File: config.mk
export PLATFORM = ihp-sg13g2
export DESIGN_NAME = mems_report_scheduler_flat
export DESIGN_NICKNAME = d
export VERILOG_FILES = /design/src/rtl/mems_report_scheduler_pkg.sv /design/src/rtl/mems_report_scheduler_if.sv /design/src/rtl/mems_report_scheduler_pulse_event_counter.sv /design/src/rtl/mems_report_scheduler.sv /design/src/flat_wrapper.sv
export SDC_FILE = /design/constraint.sdc
export NUM_CORES = 1
export LEC_CHECK = 0
export ABC_CLOCK_PERIOD_IN_PS = 4100
export BUFFER_PORTS_ARGS = -buffer_cell sg13g2_buf_1
export CAP_MARGIN = 10
export CORE_MARGIN = 22
export CORE_UTILIZATION = 65
export CTS_BUF_LIST = sg13g2_buf_8
export DETAILED_ROUTE_END_ITERATION = 6
export HOLD_SLACK_MARGIN = 0.1
export MAX_ROUTING_LAYER = Metal4
export PLACE_DENSITY = 0.94
export RECOVER_POWER = 25
export SLEW_MARGIN = 20
export SYNTH_ARGS = -nofsm -noshare
export SYNTH_HDL_FRONTEND = slang
export SYNTH_SLANG_ARGS = --single-unit
File: constraint.sdc
create_clock -name sclk -period 4.1 [get_ports sclk]
set_input_delay 0.615 -clock sclk [delete_from_list [all_inputs] [get_ports sclk]]
set_output_delay 0.615 -clock sclk [all_outputs]
set_load 0.005 [all_outputs]
File: src/rtl/mems_report_scheduler_pkg.sv
`default_nettype none
// ============================================================================
//  Module : mems_sched_pkg
//  Source IDs, FSM encoding and round-robin helpers for the report scheduler.
//  Rev    : 1.0
// ============================================================================
package mems_sched_pkg;

  typedef enum logic [1:0] {
    SRC_SPI   = 2'd0,
    SRC_ANGLE = 2'd1,
    SRC_MID   = 2'd2
  } src_e;

  typedef enum logic [1:0] {
    IDLE = 2'd0,
    LOAD = 2'd1,
    HOLD = 2'd2,
    GAP  = 2'd3
  } state_e;

  localparam logic [15:0] HDR_TAG = 16'hA500;

  // First requesting source at or after ptr (req bit index = source ID).
  function automatic src_e rr_pick(input src_e ptr, input logic [2:0] req);
    src_e pick;
    int   idx;
    pick = ptr;
    for (int k = 2; k >= 0; k--) begin
      idx = (int'(ptr) + k) % 3;
      if (req[idx]) pick = src_e'(idx[1:0]);
    end
    return pick;
  endfunction

  function automatic src_e rr_next(input src_e src);
    case (src)
      SRC_SPI:   return SRC_ANGLE;
      SRC_ANGLE: return SRC_MID;
      default:   return SRC_SPI;
    endcase
  endfunction

endpackage
`default_nettype wire

File: src/rtl/mems_report_scheduler_if.sv
`default_nettype none
// ============================================================================
//  Module : mems_report_scheduler_if
//  Report sources in, UART word sender and status out.
//  Rev    : 1.0
// ============================================================================
interface mems_report_scheduler_if;
  logic        enable;
  logic        receive_done;
  logic [15:0] receive_data_L;
  logic [15:0] receive_data_H;
  logic        signal_angle;
  logic        signal_mid;
  logic [15:0] uart_data;
  logic        uart_start;
  logic        busy;
  logic [1:0]  grant_src;
  logic        spi_overrun;

  modport slave (
    input  enable, receive_done, receive_data_L, receive_data_H,
           signal_angle, signal_mid,
    output uart_data, uart_start, busy, grant_src, spi_overrun
  );

  modport master (
    output enable, receive_done, receive_data_L, receive_data_H,
           signal_angle, signal_mid,
    input  uart_data, uart_start, busy, grant_src, spi_overrun
  );
endinterface
`default_nettype wire

File: src/rtl/mems_report_scheduler_pulse_event_counter.sv
`default_nettype none
// ============================================================================
//  Module : pulse_event_counter
//  Synchronises an async pulse, counts rising edges (saturating), snapshot-and-clear.
//  Rev    : 1.0
// ============================================================================
module pulse_event_counter #(
  parameter int CNT_W = 16
) (
  input  wire logic             sclk,
  input  wire logic             rst_n,
  input  wire logic             pulse_in,
  input  wire logic             clear,
  output logic [CNT_W-1:0]      count,
  output logic                  request
);

  logic             r_sync1;
  logic             r_sync2;
  logic             r_sync3;
  logic             w_rise;
  logic [CNT_W-1:0] r_count;

  assign w_rise = r_sync2 & ~r_sync3;

  always_ff @(posedge sclk or negedge rst_n) begin
    if (!rst_n) begin
      r_sync1 <= 1'b0;
      r_sync2 <= 1'b0;
      r_sync3 <= 1'b0;
    end else begin
      r_sync1 <= pulse_in;
      r_sync2 <= r_sync1;
      r_sync3 <= r_sync2;
    end
  end

  // An edge coinciding with the snapshot starts the next count at 1.
  always_ff @(posedge sclk or negedge rst_n) begin
    if (!rst_n) begin
      r_count <= '0;
    end else if (clear) begin
      r_count <= w_rise ? CNT_W'(1) : '0;
    end else if (w_rise && (r_count != '1)) begin
      r_count <= r_count + CNT_W'(1);
    end
  end

  assign count   = r_count;
  assign request = (r_count != '0);

endmodule
`default_nettype wire

File: src/rtl/mems_report_scheduler.sv
`default_nettype none
// ============================================================================
//  Module : mems_report_scheduler
//  Round-robin framing of SPI readback and pulse counts onto one UART sender.
//  Option : MEMS_SCHED_HEADER_EN prefixes each frame with HDR_TAG | grant_src.
//  Rev    : 1.0
// ============================================================================
module mems_report_scheduler
  import mems_sched_pkg::*;
#(
  parameter int unsigned START_HOLD = 6000,
  parameter int unsigned GAP_CYCLES = 500000,
  parameter int          CNT_W      = 16
) (
  input  wire logic               sclk,
  input  wire logic               rst_n,
  mems_report_scheduler_if.slave  bus
);

  logic             r_rd_d1;
  logic             r_rd_d2;
  logic             w_spi_edge;
  logic             r_spi_pend;
  logic [15:0]      r_spi_l;
  logic [15:0]      r_spi_h;
  logic             r_overrun;

  logic [CNT_W-1:0] w_angle_cnt;
  logic [CNT_W-1:0] w_mid_cnt;
  logic             w_angle_req;
  logic             w_mid_req;
  logic             w_clr_angle;
  logic             w_clr_mid;

  logic [2:0]       w_req;
  logic             w_grant;
  src_e             w_pick;
  src_e             r_rr_ptr;
  logic [1:0]       r_grant_src;

  state_e           r_state;
  state_e           w_state_next;
  logic [31:0]      r_timer;
  logic [1:0]       r_word_idx;
  logic [1:0]       r_nwords;
  logic             w_last_word;
  logic [2:0][15:0] r_words;
  logic [2:0][15:0] w_frame_words;
  logic [1:0]       w_frame_nwords;
  logic [15:0]      w_payload_lo;
  logic [15:0]      w_payload_hi;
  logic [15:0]      r_uart_data;

  pulse_event_counter #(.CNT_W(CNT_W)) u_angle (
    .sclk(sclk), .rst_n(rst_n), .pulse_in(bus.signal_angle),
    .clear(w_clr_angle), .count(w_angle_cnt), .request(w_angle_req)
  );

  pulse_event_counter #(.CNT_W(CNT_W)) u_mid (
    .sclk(sclk), .rst_n(rst_n), .pulse_in(bus.signal_mid),
    .clear(w_clr_mid), .count(w_mid_cnt), .request(w_mid_req)
  );

  assign w_spi_edge  = ~r_rd_d1 & r_rd_d2;
  assign w_req       = {w_mid_req, w_angle_req, r_spi_pend};
  assign w_grant     = (r_state == IDLE) && bus.enable && (w_req != 3'b000);
  assign w_pick      = rr_pick(r_rr_ptr, w_req);
  assign w_clr_angle = w_grant && (w_pick == SRC_ANGLE);
  assign w_clr_mid   = w_grant && (w_pick == SRC_MID);
  assign w_last_word = (r_word_idx == (r_nwords - 2'd1));

  // The grant snapshots the old buffer, so a same-cycle edge is not an overrun.
  always_ff @(posedge sclk or negedge rst_n) begin
    if (!rst_n) begin
      r_rd_d1    <= 1'b0;
      r_rd_d2    <= 1'b0;
      r_spi_pend <= 1'b0;
      r_spi_l    <= '0;
      r_spi_h    <= '0;
      r_overrun  <= 1'b0;
    end else begin
      r_rd_d1 <= bus.receive_done;
      r_rd_d2 <= r_rd_d1;
      if (w_spi_edge) begin
        r_spi_l    <= bus.receive_data_L;
        r_spi_h    <= bus.receive_data_H;
        r_spi_pend <= 1'b1;
      end else if (w_grant && (w_pick == SRC_SPI)) begin
        r_spi_pend <= 1'b0;
      end
      if (w_spi_edge && r_spi_pend && !(w_grant && (w_pick == SRC_SPI)))
        r_overrun <= 1'b1;
    end
  end

  always_comb begin
    w_payload_lo = r_spi_l;
    w_payload_hi = r_spi_h;
    case (w_pick)
      SRC_ANGLE: w_payload_lo = 16'(w_angle_cnt);
      SRC_MID:   w_payload_lo = 16'(w_mid_cnt);
      default:   ;
    endcase
`ifdef MEMS_SCHED_HEADER_EN
    w_frame_words  = {w_payload_hi, w_payload_lo, HDR_TAG | {14'd0, w_pick}};
    w_frame_nwords = (w_pick == SRC_SPI) ? 2'd3 : 2'd2;
`else
    w_frame_words  = {16'd0, w_payload_hi, w_payload_lo};
    w_frame_nwords = (w_pick == SRC_SPI) ? 2'd2 : 2'd1;
`endif
  end

  always_comb begin
    w_state_next = r_state;
    case (r_state)
      IDLE: if (w_grant) w_state_next = LOAD;
      LOAD: w_state_next = HOLD;
      HOLD: if (r_timer == 32'(START_HOLD - 1)) w_state_next = GAP;
      GAP:  if (r_timer == 32'(GAP_CYCLES - 1))
              w_state_next = w_last_word ? IDLE : LOAD;
      default: w_state_next = IDLE;
    endcase
  end

  always_ff @(posedge sclk or negedge rst_n) begin
    if (!rst_n) begin
      r_state <= IDLE;
      r_timer <= '0;
    end else begin
      r_state <= w_state_next;
      if (r_state != w_state_next) r_timer <= '0;
      else                         r_timer <= r_timer + 32'd1;
    end
  end

  always_ff @(posedge sclk or negedge rst_n) begin
    if (!rst_n) begin
      r_words     <= '0;
      r_nwords    <= '0;
      r_word_idx  <= '0;
      r_grant_src <= '0;
      r_rr_ptr    <= SRC_SPI;
      r_uart_data <= '0;
    end else begin
      if (w_grant) begin
        r_words     <= w_frame_words;
        r_nwords    <= w_frame_nwords;
        r_word_idx  <= '0;
        r_grant_src <= w_pick;
        r_rr_ptr    <= rr_next(w_pick);
      end else if ((r_state == GAP) && (w_state_next == LOAD)) begin
        r_word_idx  <= r_word_idx + 2'd1;
      end
      if (r_state == LOAD) r_uart_data <= r_words[r_word_idx];
    end
  end

  assign bus.uart_data   = r_uart_data;
  assign bus.uart_start  = (r_state == HOLD);
  assign bus.busy        = (r_state != IDLE);
  assign bus.grant_src   = r_grant_src;
  assign bus.spi_overrun = r_overrun;

endmodule
`default_nettype wire
File: src/flat_wrapper.sv
// flat-port wrapper written by rule: the top's interface ports become plain ports
module mems_report_scheduler_flat import mems_sched_pkg::*;
#(
  parameter int unsigned START_HOLD = 6000,
  parameter int unsigned GAP_CYCLES = 500000,
  parameter int          CNT_W      = 16
)
  (sclk, rst_n, bus_enable, bus_receive_done, bus_receive_data_L, bus_receive_data_H, bus_signal_angle, bus_signal_mid, bus_uart_data, bus_uart_start, bus_busy, bus_grant_src, bus_spi_overrun);
  mems_report_scheduler_if bus_i ();
  input  wire logic sclk;
  input  wire logic rst_n;
  input wire logic [$bits(bus_i.enable)-1:0] bus_enable;
  input wire logic [$bits(bus_i.receive_done)-1:0] bus_receive_done;
  input wire logic [$bits(bus_i.receive_data_L)-1:0] bus_receive_data_L;
  input wire logic [$bits(bus_i.receive_data_H)-1:0] bus_receive_data_H;
  input wire logic [$bits(bus_i.signal_angle)-1:0] bus_signal_angle;
  input wire logic [$bits(bus_i.signal_mid)-1:0] bus_signal_mid;
  output wire logic [$bits(bus_i.uart_data)-1:0] bus_uart_data;
  output wire logic [$bits(bus_i.uart_start)-1:0] bus_uart_start;
  output wire logic [$bits(bus_i.busy)-1:0] bus_busy;
  output wire logic [$bits(bus_i.grant_src)-1:0] bus_grant_src;
  output wire logic [$bits(bus_i.spi_overrun)-1:0] bus_spi_overrun;
  assign bus_i.enable = bus_enable;
  assign bus_i.receive_done = bus_receive_done;
  assign bus_i.receive_data_L = bus_receive_data_L;
  assign bus_i.receive_data_H = bus_receive_data_H;
  assign bus_i.signal_angle = bus_signal_angle;
  assign bus_i.signal_mid = bus_signal_mid;
  assign bus_uart_data = bus_i.uart_data;
  assign bus_uart_start = bus_i.uart_start;
  assign bus_busy = bus_i.busy;
  assign bus_grant_src = bus_i.grant_src;
  assign bus_spi_overrun = bus_i.spi_overrun;
  mems_report_scheduler #(.START_HOLD(START_HOLD), .GAP_CYCLES(GAP_CYCLES), .CNT_W(CNT_W)) u_core (.sclk(sclk), .rst_n(rst_n), .bus(bus_i));
endmodule
# Word-level counts from Yosys, hierarchy flattened
# Cells that the tools add are included.
[word_totals]
regBits = 164
input_bits = 38
out_inout_bits = 21
word_cells = 109
[op_classes]
n_addsub = 7
div = 3
order_cmp = 4
eq_ne = 12
n_mux = 33
n_bitwise = 6
reduce_logical = 21
[ops]
columns = ["operator", "count"]
rows = [
  ["32-bit by 4-bit < comparator with 1-bit output (second input constant)", 3],
  ["16-bit 2-to-1 mux", 5],
  ["32-bit by 3-bit remainder unit with 32-bit output (second input constant)", 2],
  ["16-bit by 1-bit adder with 16-bit output (second input constant)", 2],
  ["32-bit by 1-bit adder with 32-bit output (second input constant)", 1],
  ["16-bit binary-select mux with 2-bit select", 1],
  ["32-bit by 13-bit == test with 1-bit output (second input constant)", 1],
  ["32-bit by 19-bit == test with 1-bit output (second input constant)", 1],
  ["3-bit by 3-bit remainder unit with 32-bit output (second input constant)", 1],
  ["32-bit 2-to-1 mux", 1],
  ["16-bit inequality test (second input constant)", 2],
  ["16-bit one-hot mux with 2 select lines", 1],
  ["16-bit nonzero test", 2],
  ["2-bit 2-to-1 mux", 9],
  ["1-bit 2-to-1 mux", 11],
  ["1-bit logical AND", 10],
  ["2-bit nonzero test", 5],
  ["2-bit one-hot mux with 4 select lines", 1],
  ["1-bit binary-select mux with 2-bit select", 3],
  ["2-bit by 1-bit == test with 1-bit output (second input constant)", 3],
  ["2-bit == test (second input constant)", 3],
  ["2-bit zero test", 2],
  ["2-bit one-hot mux with 2 select lines", 1],
  ["2-bit by 1-bit adder with 3-bit output (second input constant)", 1],
  ["other kinds (10)", 14],
]

# Logic depth before layout (Yosys ltp)
# Gate-level depths: netlist (run 1).
[logic_depth]
word_depth = 12
depth_mapped = 10
depth_no_buf = 6

# Hierarchy
# A second synthesis (run 1) with hierarchy kept.
[hier_totals]
cells_unflattened = 784
hier_area_um2 = 14108.6
[modules_own_cells]
columns = ["module", "instances", "cells_per_inst", "area_each_um2", "seq_area_each_um2"]
rows = [
  ["mems_report_scheduler", 1, 578, 10538.0, 6123.6],
  ["pulse_event_counter", 2, 103, 1785.3, 930.8],
]

# Least setup slack after synthesis (run 1)
# No wires, ideal clock.
[synth_timing]
kind = "register to register"
start = "register u_core.u_mid.r_count[1], in the netlist u_core.u_mid.count[1]"
end = "register u_core.r_word_idx[0]"
setup_ps = 117
arrival_time_ps = 1303
required_ps = 3983
path_slack_ps = 2679
path_stages_with_launch = 9
path_buffers = 2
synth_period_minus_slack_ps = 1421
cell_sequence = "dfrbpq_1 buf_8 nor4_2 and4_1 buf_8 nand3_1 a221oi_1 or2_1 a21o_1"
[synth_between]
elab_chain_len = 8
word_cells_on_any_way = 9
cone_classes = "eq/ne: 1; mux: 3; reduce/logical: 5"
[synth_rtl]
columns = ["item", "line_no", "text"]
rows = [
  ["start, declared", "mems_report_scheduler_pulse_event_counter.sv:22", "logic [CNT_W-1:0] r_count;"],
  ["start signal, assigned", "mems_report_scheduler_pulse_event_counter.sv:43", "r_count <= w_rise ? CNT_W'(1) : '0;"],
  ["start signal, assigned", "mems_report_scheduler_pulse_event_counter.sv:45", "r_count <= r_count + CNT_W'(1);"],
  ["16-bit nonzero test (*)", "mems_report_scheduler_pulse_event_counter.sv:50", "assign request = (r_count != '0);"],
  ["3-bit nonzero test (*)", "mems_report_scheduler.sv:66", "assign w_grant = (r_state == IDLE) && bus.enable && (w_req != 3'b000);"],
  ["1-bit logical AND (*)", "mems_report_scheduler.sv:66", ""],
  ["2-bit 2-to-1 mux", "mems_report_scheduler.sv:116", "IDLE: if (w_grant) w_state_next = LOAD;"],
  ["2-bit one-hot mux with 4 select lines", "mems_report_scheduler.sv:115", "case (r_state)"],
  ["2-bit by 1-bit == test with 1-bit output", "mems_report_scheduler.sv:151", "end else if ((r_state == GAP) && (w_state_next == LOAD)) begin"],
  ["1-bit logical AND", "mems_report_scheduler.sv:151", ""],
  ["2-bit nonzero test (no line)", "--", ""],
  ["end signal, assigned", "mems_report_scheduler.sv:152", "r_word_idx <= r_word_idx + 2'd1;"],
  ["end, declared", "mems_report_scheduler.sv:44", "logic [1:0] r_word_idx;"],
]
# Every way passes the cells marked *; elsewhere a longest branch is shown, timed or not.
# A chain may end at the register's enable or synchronous reset.

# Worst setup path after layout (run 1)
[layout_timing]
start = "register u_core.u_angle.r_count[1], in the netlist u_core.u_angle.count[1]"
end = "register u_core.r_words[7] in the netlist's numbering"
[layout_between]
elab_chain_len = 9
word_cells_on_any_way = 18
cone_classes = "eq/ne: 2; mux: 13; reduce/logical: 3"
[layout_rtl]
columns = ["item", "line_no", "text"]
rows = [
  ["start, declared", "mems_report_scheduler_pulse_event_counter.sv:22", ""],
  ["start signal, assigned", "mems_report_scheduler_pulse_event_counter.sv:43", ""],
  ["start signal, assigned", "mems_report_scheduler_pulse_event_counter.sv:45", ""],
  ["16-bit nonzero test (*)", "mems_report_scheduler_pulse_event_counter.sv:50", ""],
  ["1-bit binary-select mux with 2-bit select", "mems_report_scheduler_pkg.sv:31", "if (req[idx]) pick = src_e'(idx[1:0]);"],
  ["1-bit 2-to-1 mux (implied by the code) (2 in a row)", "mems_report_scheduler_pkg.sv:31", ""],
  ["2-bit 2-to-1 mux (3 in a row)", "mems_report_scheduler_pkg.sv:31", ""],
  ["2-bit == test or 2-bit by 1-bit == test with 1-bit output (tied branches)", "mems_report_scheduler.sv:99", "case (w_pick)"],
  ["16-bit one-hot mux with 2 select lines", "mems_report_scheduler.sv:99", ""],
  ["end signal, assigned", "mems_report_scheduler.sv:146", "r_words <= w_frame_words;"],
  ["end, declared", "mems_report_scheduler.sv:47", "logic [2:0][15:0] r_words;"],
]
# Every way passes the cells marked *; elsewhere a longest branch is shown, timed or not. The select of a mux whose other input is x is not followed.

==> results of run 1 <==
power by group:
part / switching, W / internal [W]
Combinational: 0.000264 / 0.000224
Clock: 0.000464 / 0.000875
Sequential: 0.000189 / 0.00249
per-stage QoR:
step | util | cell area [µm²] | setup WS [ns] | hold slack [ns] | power (W)
4_1_cts | 0.7270 | 16000 | 2.174 | 0.1912 | 0.004510
6_report | 0.7270 | 16000 | 2.129 | 0.1909 | 0.004508
5_1_grt | 0.7270 | 16000 | 1.962 | 0.1959 | 0.004659
3_5_place_dp | 0.6738 | 14830 | 2.109 | 0.1842 | 0.003166
3_3_place_gp | 0.6738 | 14830 | 2.174 | 0.1841 | 0.003128
2_1_floorplan | - | 14530 | 2.680 | 0.1836 | 0.003023
cell type report:
class	instances	area (µm²)
Clock buffer	49	1156
Clock inverter	3	16.33
Sequential cell	163	7985
Inverter	37	201.4
Multi-Input combinational cell	526	5719
Timing Repair Buffer	127	921.7
Fill cell	868	6007
worst paths after layout:
check,start,endpoint,slack [ns],cells after the start
min,u_core.u_mid.r_sync1,u_core.u_mid.r_sync2,0.19,0
min reg2reg,u_core.u_mid.r_sync1,u_core.u_mid.r_sync2,0.19,0
max reg2reg,u_core.u_angle.count[1],u_core.r_words[7],2.13,9
min in group asynchronous,rst_n,u_core.r_timer[10],0.69,2
max,u_core.u_angle.count[1],u_core.r_words[7],2.13,9
max in group asynchronous,rst_n,u_core.r_spi_h[15],2.43,6
cell usage after synthesis:
cell type and instances:
a21oi_2 2, and3_1 8, nand3b_1 3, buf_2 16
and4_1 11, o21ai_1 26, buf_1 28, a21o_1 4
a221oi_1 31, nor2b_1 20, nand3_1 28, buf_4 11
inv_1 37, xor2_1 37, nor4_1 9, dfrbpq_1 163
or4_1 1, a22oi_1 21, nor2_1 105, nor3_1 11
mux2_1 49, nor4_2 10, and2_1 9, nand2_1 68
nand4_1 14, nand2b_1 8, xnor2_1 20, buf_8 5
a21oi_1 30, or2_1 1
registers in the layout, summed over array words and instances (netlist names):
register / count
u_core.r_rd_d1: 1
u_core.u_angle.r_sync3: 1
u_core.r_words: 32
u_core.bus.grant_src: 2
u_core.u_angle.count: 16
u_core.bus.spi_overrun: 1
u_core.u_angle.r_sync1: 1
u_core.u_mid.count: 16
u_core.u_mid.r_sync3: 1
u_core.r_state: 2
u_core.r_rd_d2: 1
u_core.r_nwords: 1
u_core.r_spi_pend: 1
u_core.r_word_idx: 2
u_core.r_spi_h: 16
u_core.u_mid.r_sync1: 1
u_core.u_angle.r_sync2: 1
u_core.r_timer: 32
u_core.u_mid.r_sync2: 1
u_core.r_rr_ptr: 2
u_core.r_spi_l: 16
u_core.bus.uart_data: 16
kinds of logic (layout without fill, tap and decap cells):
kind of cell / count (synthesis) / count (layout) / synth area share
and+or+nand+nor: 306 / 306 / 0.1883
DFF: 163 / 163 / 0.5495
AOI/OAI and AO/OA: 114 / 114 / 0.08710
buffers and inverters: 97 / 216 / 0.05694
xor gates and xnor gates: 57 / 57 / 0.05694
muxes: 49 / 49 / 0.06118
metal layers:
metal | vias to the layer above | routed length, µm
Metal2 | 2800 | 12840
Metal5 | - | 0
Metal4 | 0 | 1334
Metal1 | 3085 | -
Metal3 | 259 | 11230
==> results.md, run 1 <==
| Result | This run | Unit |
|:---|:---|:---|
| Status | finished, violations left | - |
| Failing checks | max-fanout violations | - |
| Metal2 Use GR | 0.2364 | - |
| Final setup violation count | 0 | - |
| Max-slew headroom | 0.7548 | - |
| Most used routing layer in global routing | Metal2 | - |
| Well-Tap Cells | 0 | - |
| Netlist area before placement | 14,530 | µm² |
| Most used cell, CP | buf_1 | - |
| Via count of the first global-routing pass | 6,313 | - |
| Non-Filler Instances | 905 | - |
| Critical setup path kind | register to register | - |
| Wirelength per Cell | 28.08 | µm |
| Setup repair after global routing missed its margin | no | - |
| Wire length of the first global-routing pass | 40.78 | mm |
| Hold buffer count at CTS | 0 | - |
| Number of slew-limit violations in the final report | 0 | - |
| Synthesized instance count | 786 | - |
| Leak Pwr | 496.3 | nW |
| Top fanout value on the critical path | 8 | - |
| Final-layout setup total negative slack | 0 | ns |
| GR Layer Usage Metal3 | 0.1446 | - |
| Period Utilization, post-route | 0.4808 | - |
| RePlAce Congestion | 0.6401 | - |
| Critical Path AT | 2.15 | ns |
| Top area cells in the synthesized netlist | dfrbpq_1, mux2_1, nor2_1 | - |
| Final nets | 942 | - |
| Number of port buffers | 58 | - |
| Total routing usage reported by global routing | 0.1306 | - |
| Clock-pin transition on the worst setup and hold timing paths | 0.03 | ns |
| Buffer type at the clock tree root | buf_8 | - |
| Slowest Stage Delay on Critical Path | 0.27 | ns |
| VDD IR-drop max | 14.03 | mV |
| First-pass detailed-route iteration total | 5 | - |
| Maximum clock skew at final layout | 0.02166 | ns |
| Clock buffers created by TritonCTS | 49 | - |
| Maximum number of pins on one net before global-route repair | 17 | - |
| Achievable frequency | 0.5073 | GHz |
| Overall die width | 193.5 | µm |
| Cell with the largest stage delay on the worst path | and4_1 | - |
| Total vias in the final route | 6,144 | - |
| Hold violation total from the final report | 0 | - |
| Sum of overflow across all layers after global routing | 0 | - |
| Max cap viols | 0 | - |
| Critical Path Start Type | register | - |
| Syn. warnings | 1 | - |
| Clock insertion delay at the later pin of the skew report | 0.31 | ns |
| CTS-repair resized insts | 0 | - |
| Area added between synthesis and finish | 10.10 | % |
| Number of clock sinks | 163 | - |
| Detailed Route Iter0 Violations | 383 | - |
| CTS max path bufs | 3 | - |
| Endpoint required time on the critical path | 4.28 | ns |
| Total number of H-tree levels | 5 | - |
| Worst hold path class | register to register | - |
| Category of the worst setup path capture point | register | - |
| Power per unit of standard cell area | 281.7 | nW/µm² |
| Flops & latches, synth | 163 | - |
| Crit-path leading delay family | simple AND/OR/NAND/NOR gates | - |
| Remaining antenna violation count after routing | 0 | - |
| Top library cells by usage in the layout, fill and taps aside | dfrbpq_1, buf_1, nor2_1 | - |
| Max-fanout violation count | 1 | - |
| Share of cells above drive strength 1 | 0.06740 | - |
| Number of distinct library cells after synthesis | 30 | - |
| CTS tree | built | - |
| Height of the die | 193.5 | µm |
| GRT Metal4 Usage | 0.006695 | - |
| Number of remaining DRC errors | 0 | - |
| Final routed wirelength across all metal layers | 25.41 | mm |
| Inst Count DP | 853 | - |
| Worst-margin pin slew | 0.6148 | ns |
| Core region area | 22,010 | µm² |
| Post-synth top area share | 0.5495 | - |
| Worst path cell trace | nor4_2 > and4_1 > nand3_1 > nand2_1 > buf_1 > buf_1 > buf_1 > a221oi_1 > a22oi_1 | - |
| Post-CTS Setup Bufs | 0 | - |
| Top-Level Pins | 59 | - |
| Final period demand of the worst path | 1.971 | ns |
| Die area | 37,450 | µm² |
| CP bufs+invs | 3 | - |
| Total number of placement rows | 39 | - |
| Post-synthesis cell type with the largest combined area | dfrbpq_1 | - |
| Mean area per synthesized cell | 18.49 | µm² |
| Most common cell after layout, fill and taps aside | dfrbpq_1 | - |
| Sequential cell area fraction in the yosys report | 0.5495 | - |
| Final HPWL from detailed placement | 18.80 | mm |
| Number of antenna cells inserted | 0 | - |
| Initial core utilization | 0.6603 | - |
| Net count after synthesis | 824 | - |
| Vias/cell | 6.789 | - |
| Initial antenna violation count | 0 | - |
Note: power is estimated with default switching activity, not from simulation.
==> run 2: changes to the inputs <==
- ABC_CLOCK_PERIOD_IN_PS: 4100 -> 1600
- CORE_UTILIZATION: 65 -> 55
- PLACE_DENSITY: 0.94 -> 0.85
- clock period: 4.1 -> 1.6 ns (I/O delays scaled with it)
==> run 2 against run 1 <==
Effect of this change:
- the flow still finishes with violations (max-fanout violations)
- die area increased by 14%
- combinational power increased to 3.0 times the previous value
- setup slack got worse by 2.0 ns
- global-route usage decreased by 1.3 points
- clock-buffer cell count unchanged
- total power increased to 2.6 times the previous value
- critical endpoint is now u_core.r_words[8]
- wire length increased by 6.0%
- utilization decreased by 7.6 points
- clock skew decreased by 0.013 ns
- sequential share of layout area decreased by 2.2 points
- sequential power increased to 2.5 times the previous value
- hold slack got worse by 0.072 ns
==> results.md, run 2 (same netlist as run 1, synthesis figures left out) <==
| Result | This run | Unit | Delta |
|:---|:---|:---|:---|
| RePlAce Congestion | 0.6368 | - | -0.52% |
| Failing checks | max-fanout violations | - |  |
| Well-Tap Cells | 0 | - | unchanged |
| Achievable frequency | 0.6618 | GHz | +30% |
| Power per unit of standard cell area | 698.5 | nW/µm² | +150% |
| Clock insertion delay at the later pin of the skew report | 0.31 | ns | about the same |
| P_sw | 0.002417 | W | +160% |
| Total routing usage reported by global routing | 0.1174 | - | -0.01329 |
| Final HPWL from detailed placement | 19.81 | mm | +5.4% |
| Worst-margin pin slew | 0.3264 | ns | -0.2884 ns |
| Biggest registers after layout | u_core.r_timer: 32 flops, u_core.r_words: 32 flops | - |  |
| Core region area | 25,760 | µm² | +17% |
| Share of cells above drive strength 1 | 0.09091 | - | +0.02351 |
| WP depth | 9 | - | unchanged |
| Total vias in the final route | 6,306 | - | +2.6% |
| Wire length of the first global-routing pass | 41.98 | mm | +2.9% |
| Power share of the combinational group | 0.125 | - | +0.017 |
| Max cap viols | 0 | - | unchanged |
| Most common cell after layout, fill and taps aside | buf_1 | - |  |
| Height of the die | 206.5 | µm | +6.7% |
| Worst hold path class | primary input to register | - |  |
| Endpoint required time on the critical path | 1.77 | ns | -2.51 ns |
| Core occupancy in the finished layout | 0.6512 | - | -0.07578 |
| Maximum number of pins on one net before global-route repair | 17 | - | unchanged |
| Vias/cell | 6.441 | - | -5.1% |
| Final setup violation count | 0 | - | unchanged |
| Max-slew headroom | 0.8698 | - | +0.1150 |
| Number of port buffers | 58 | - | unchanged |
| Metal2 Use GR | 0.2080 | - | -0.02844 |
| Critical Path AT | 1.69 | ns | -0.46 ns |
| Filler cell count in the final layout | 1,184 | - | +36% |
| CTS tree | built | - |  |
| Overall die width | 206.5 | µm | +6.7% |
| Final period demand of the worst path | 1.511 | ns | -0.4600 ns |
| Wirelength per Cell | 27.51 | µm | -2.0% |
| Remaining antenna violation count after routing | 0 | - | unchanged |
| Most used cell, CP | buf_2 | - |  |
| Number of antenna cells inserted | 0 | - | unchanged |
| Period Utilization, post-route | 0.9445 | - | +0.4637 |
| Final nets | 1,016 | - | +7.9% |
| CTS max path bufs | 3 | - | unchanged |
| Slowest Stage Delay on Critical Path | 0.21 | ns | -0.06 ns |
| Wire length the detailed router placed on Metal2 | 13.89 | mm | +8.2% |
| Top-Level Pins | 59 | - | unchanged |
| Total number of H-tree levels | 5 | - | unchanged |
| Clock share of power | 0.297 | - | about the same |
| First-pass detailed-route iteration total | 4 | - | -1 |
| Worst path cell trace | nor4_2 > nand4_1 > buf_2 > nand2_1 > o21ai_1 > buf_2 > buf_1 > a221oi_1 > a22oi_1 | - |  |
| GR Layer Usage Metal3 | 0.1352 | - | -0.009492 |
| Status | finished, violations left | - |  |
| Reg2reg path depth | 9 | - | unchanged |
| Maximum clock skew at final layout | 0.008205 | ns | -0.01345 ns |
| Buffer type at the clock tree root | buf_8 | - |  |
| Total number of placement rows | 42 | - | +7.7% |
| Detail Route Metal4 WL | 1.170 | mm | -12% |
| Area added between synthesis and finish | 15.43 | % |  |
| Detailed Route Iter0 Violations | 387 | - | +1.0% |
| Leak Pwr | 678.8 | nW | +37% |
| Number of slew-limit violations in the final report | 0 | - | unchanged |
| Switching share of power | 0.2063 | - | +0.002842 |
| Number of remaining DRC errors | 0 | - | unchanged |
| Critical Path Start Type | register | - |  |
| Sum of overflow across all layers after global routing | 0 | - | unchanged |
| Die area | 42,660 | µm² | +14% |
| Initial core utilization | 0.5642 | - | -0.09615 |
| Category of the worst setup path capture point | register | - |  |
| Hold depth | 2 | - | +2 |
| Sum of Metal3 wire segment lengths after detailed routing | 11.87 | mm | +5.6% |
| VDD IR-drop max | 7.251 | mV | -48% |
| Initial antenna violation count | 0 | - | unchanged |
| Top library cells by usage in the layout, fill and taps aside | buf_1, dfrbpq_1, nor2_1 | - |  |
| Power share of the sequential group | 0.578 | - | -0.016 |
| Clock buffers created by TritonCTS | 49 | - | unchanged |
| CP bufs+invs | 3 | - | unchanged |
| Final-layout setup total negative slack | 0 | ns | unchanged |
| Number of clock sinks | 163 | - | unchanged |
| Via count of the first global-routing pass | 6,363 | - | +0.79% |
| Hold violation total from the final report | 0 | - | unchanged |
| Clock-pin transition on the worst setup and hold timing paths | 0.03 | ns | about the same |
| Internal power | 0.009298 | W | +160% |
| Cell with the largest stage delay on the worst path | dfrbpq_1 | - |  |
| Final routed wirelength across all metal layers | 26.93 | mm | +6.0% |
| Final total power | 0.01172 | W | +160% |
| Most used routing layer in global routing | Metal2 | - |  |
| GRT Metal4 Usage | 0.003863 | - | -0.002832 |
| Top fanout value on the critical path | 8 | - | unchanged |
| Max-fanout violation count | 1 | - | unchanged |
| Critical setup path kind | register to register | - |  |
| Crit-path leading delay family | buffers and inverters | - |  |
run 2: power by group through the flow:
stage	combinational, W	sequential [W]	clock (W)
finish	0.00146	0.00677	0.00348
CTS	0.00142	0.00675	0.00349
global route	0.00162	0.00683	0.00367
global placement	0.00135	0.00677	0
detailed placement	0.00139	0.00679	0
floorplan	0.00109	0.00666	0
run 2: worst register-to-register path: cells and delay by family, from the launching register on:
kind / cells / stage delay [ns]
AND/OR/NAND/NOR: 3 / 0.38
buffers and inverters: 3 / 0.40
flip-flops: 1 / 0.21
AO/OA/AOI/OAI: 3 / 0.39
run 2: layer usage:
metal,vias up,part of all wire
Metal4,0,0.043
Metal3,208,0.44
Metal2,2871,0.52
Metal5,-,0
Metal1,3227,-
run 2: final cells by class:
class	count	area, µm²	area share
sequential	163	8002	0.4770
multi-input combinational	526	5726	0.3414
timing repair buffer	201	1673	0.09973
clock buffer	49	1156	0.06890
inverter	37	201.4	0.01201
clock inverter	3	16.33	0.0009735
run 2: per-stage QoR:
| stage | setup WS, ns | hold WS (ns) | instances | cell area, µm² |
|---|---|---|---|---|
| 2_1_floorplan | 0.1795 | 0.1836 | 786 | 14530 |
| 3_3_place_gp | 0.08845 | 0.1851 | 902 | 15220 |
| 3_5_place_dp | 0.03973 | 0.1874 | 902 | 15220 |
| 4_1_cts | 0.02215 | 0.1018 | 959 | 16470 |
| 5_1_grt | -0.002618 | 0.1027 | 979 | 16770 |
| 6_report | 0.08886 | 0.1188 | 979 | 16770 |
run 2: timing repair:
action / 4_1_cts / 5_1_grt
setup buffers: 0 / 7
setup endpoints to repair: 0 / 68
gates resized for setup: 0 / 19
endpoints found under the hold margin: 5 / 13
hold buffers: 5 / 13
run 2: final timing paths:
check,start,to,slack [ns]
worst max-delay path,u_core.u_angle.count[5],u_core.r_words[8],0.09
worst min-delay path,bus_receive_data_L[11],u_core.r_spi_l[11],0.12
worst max register to register,u_core.u_angle.count[5],u_core.r_words[8],0.09
worst min register to register,u_core.u_mid.r_sync1,u_core.u_mid.r_sync2,0.19
max in group asynchronous,rst_n,u_core.u_angle.r_sync1,0.77
min in group asynchronous,rst_n,u_core.r_state[1],0.37
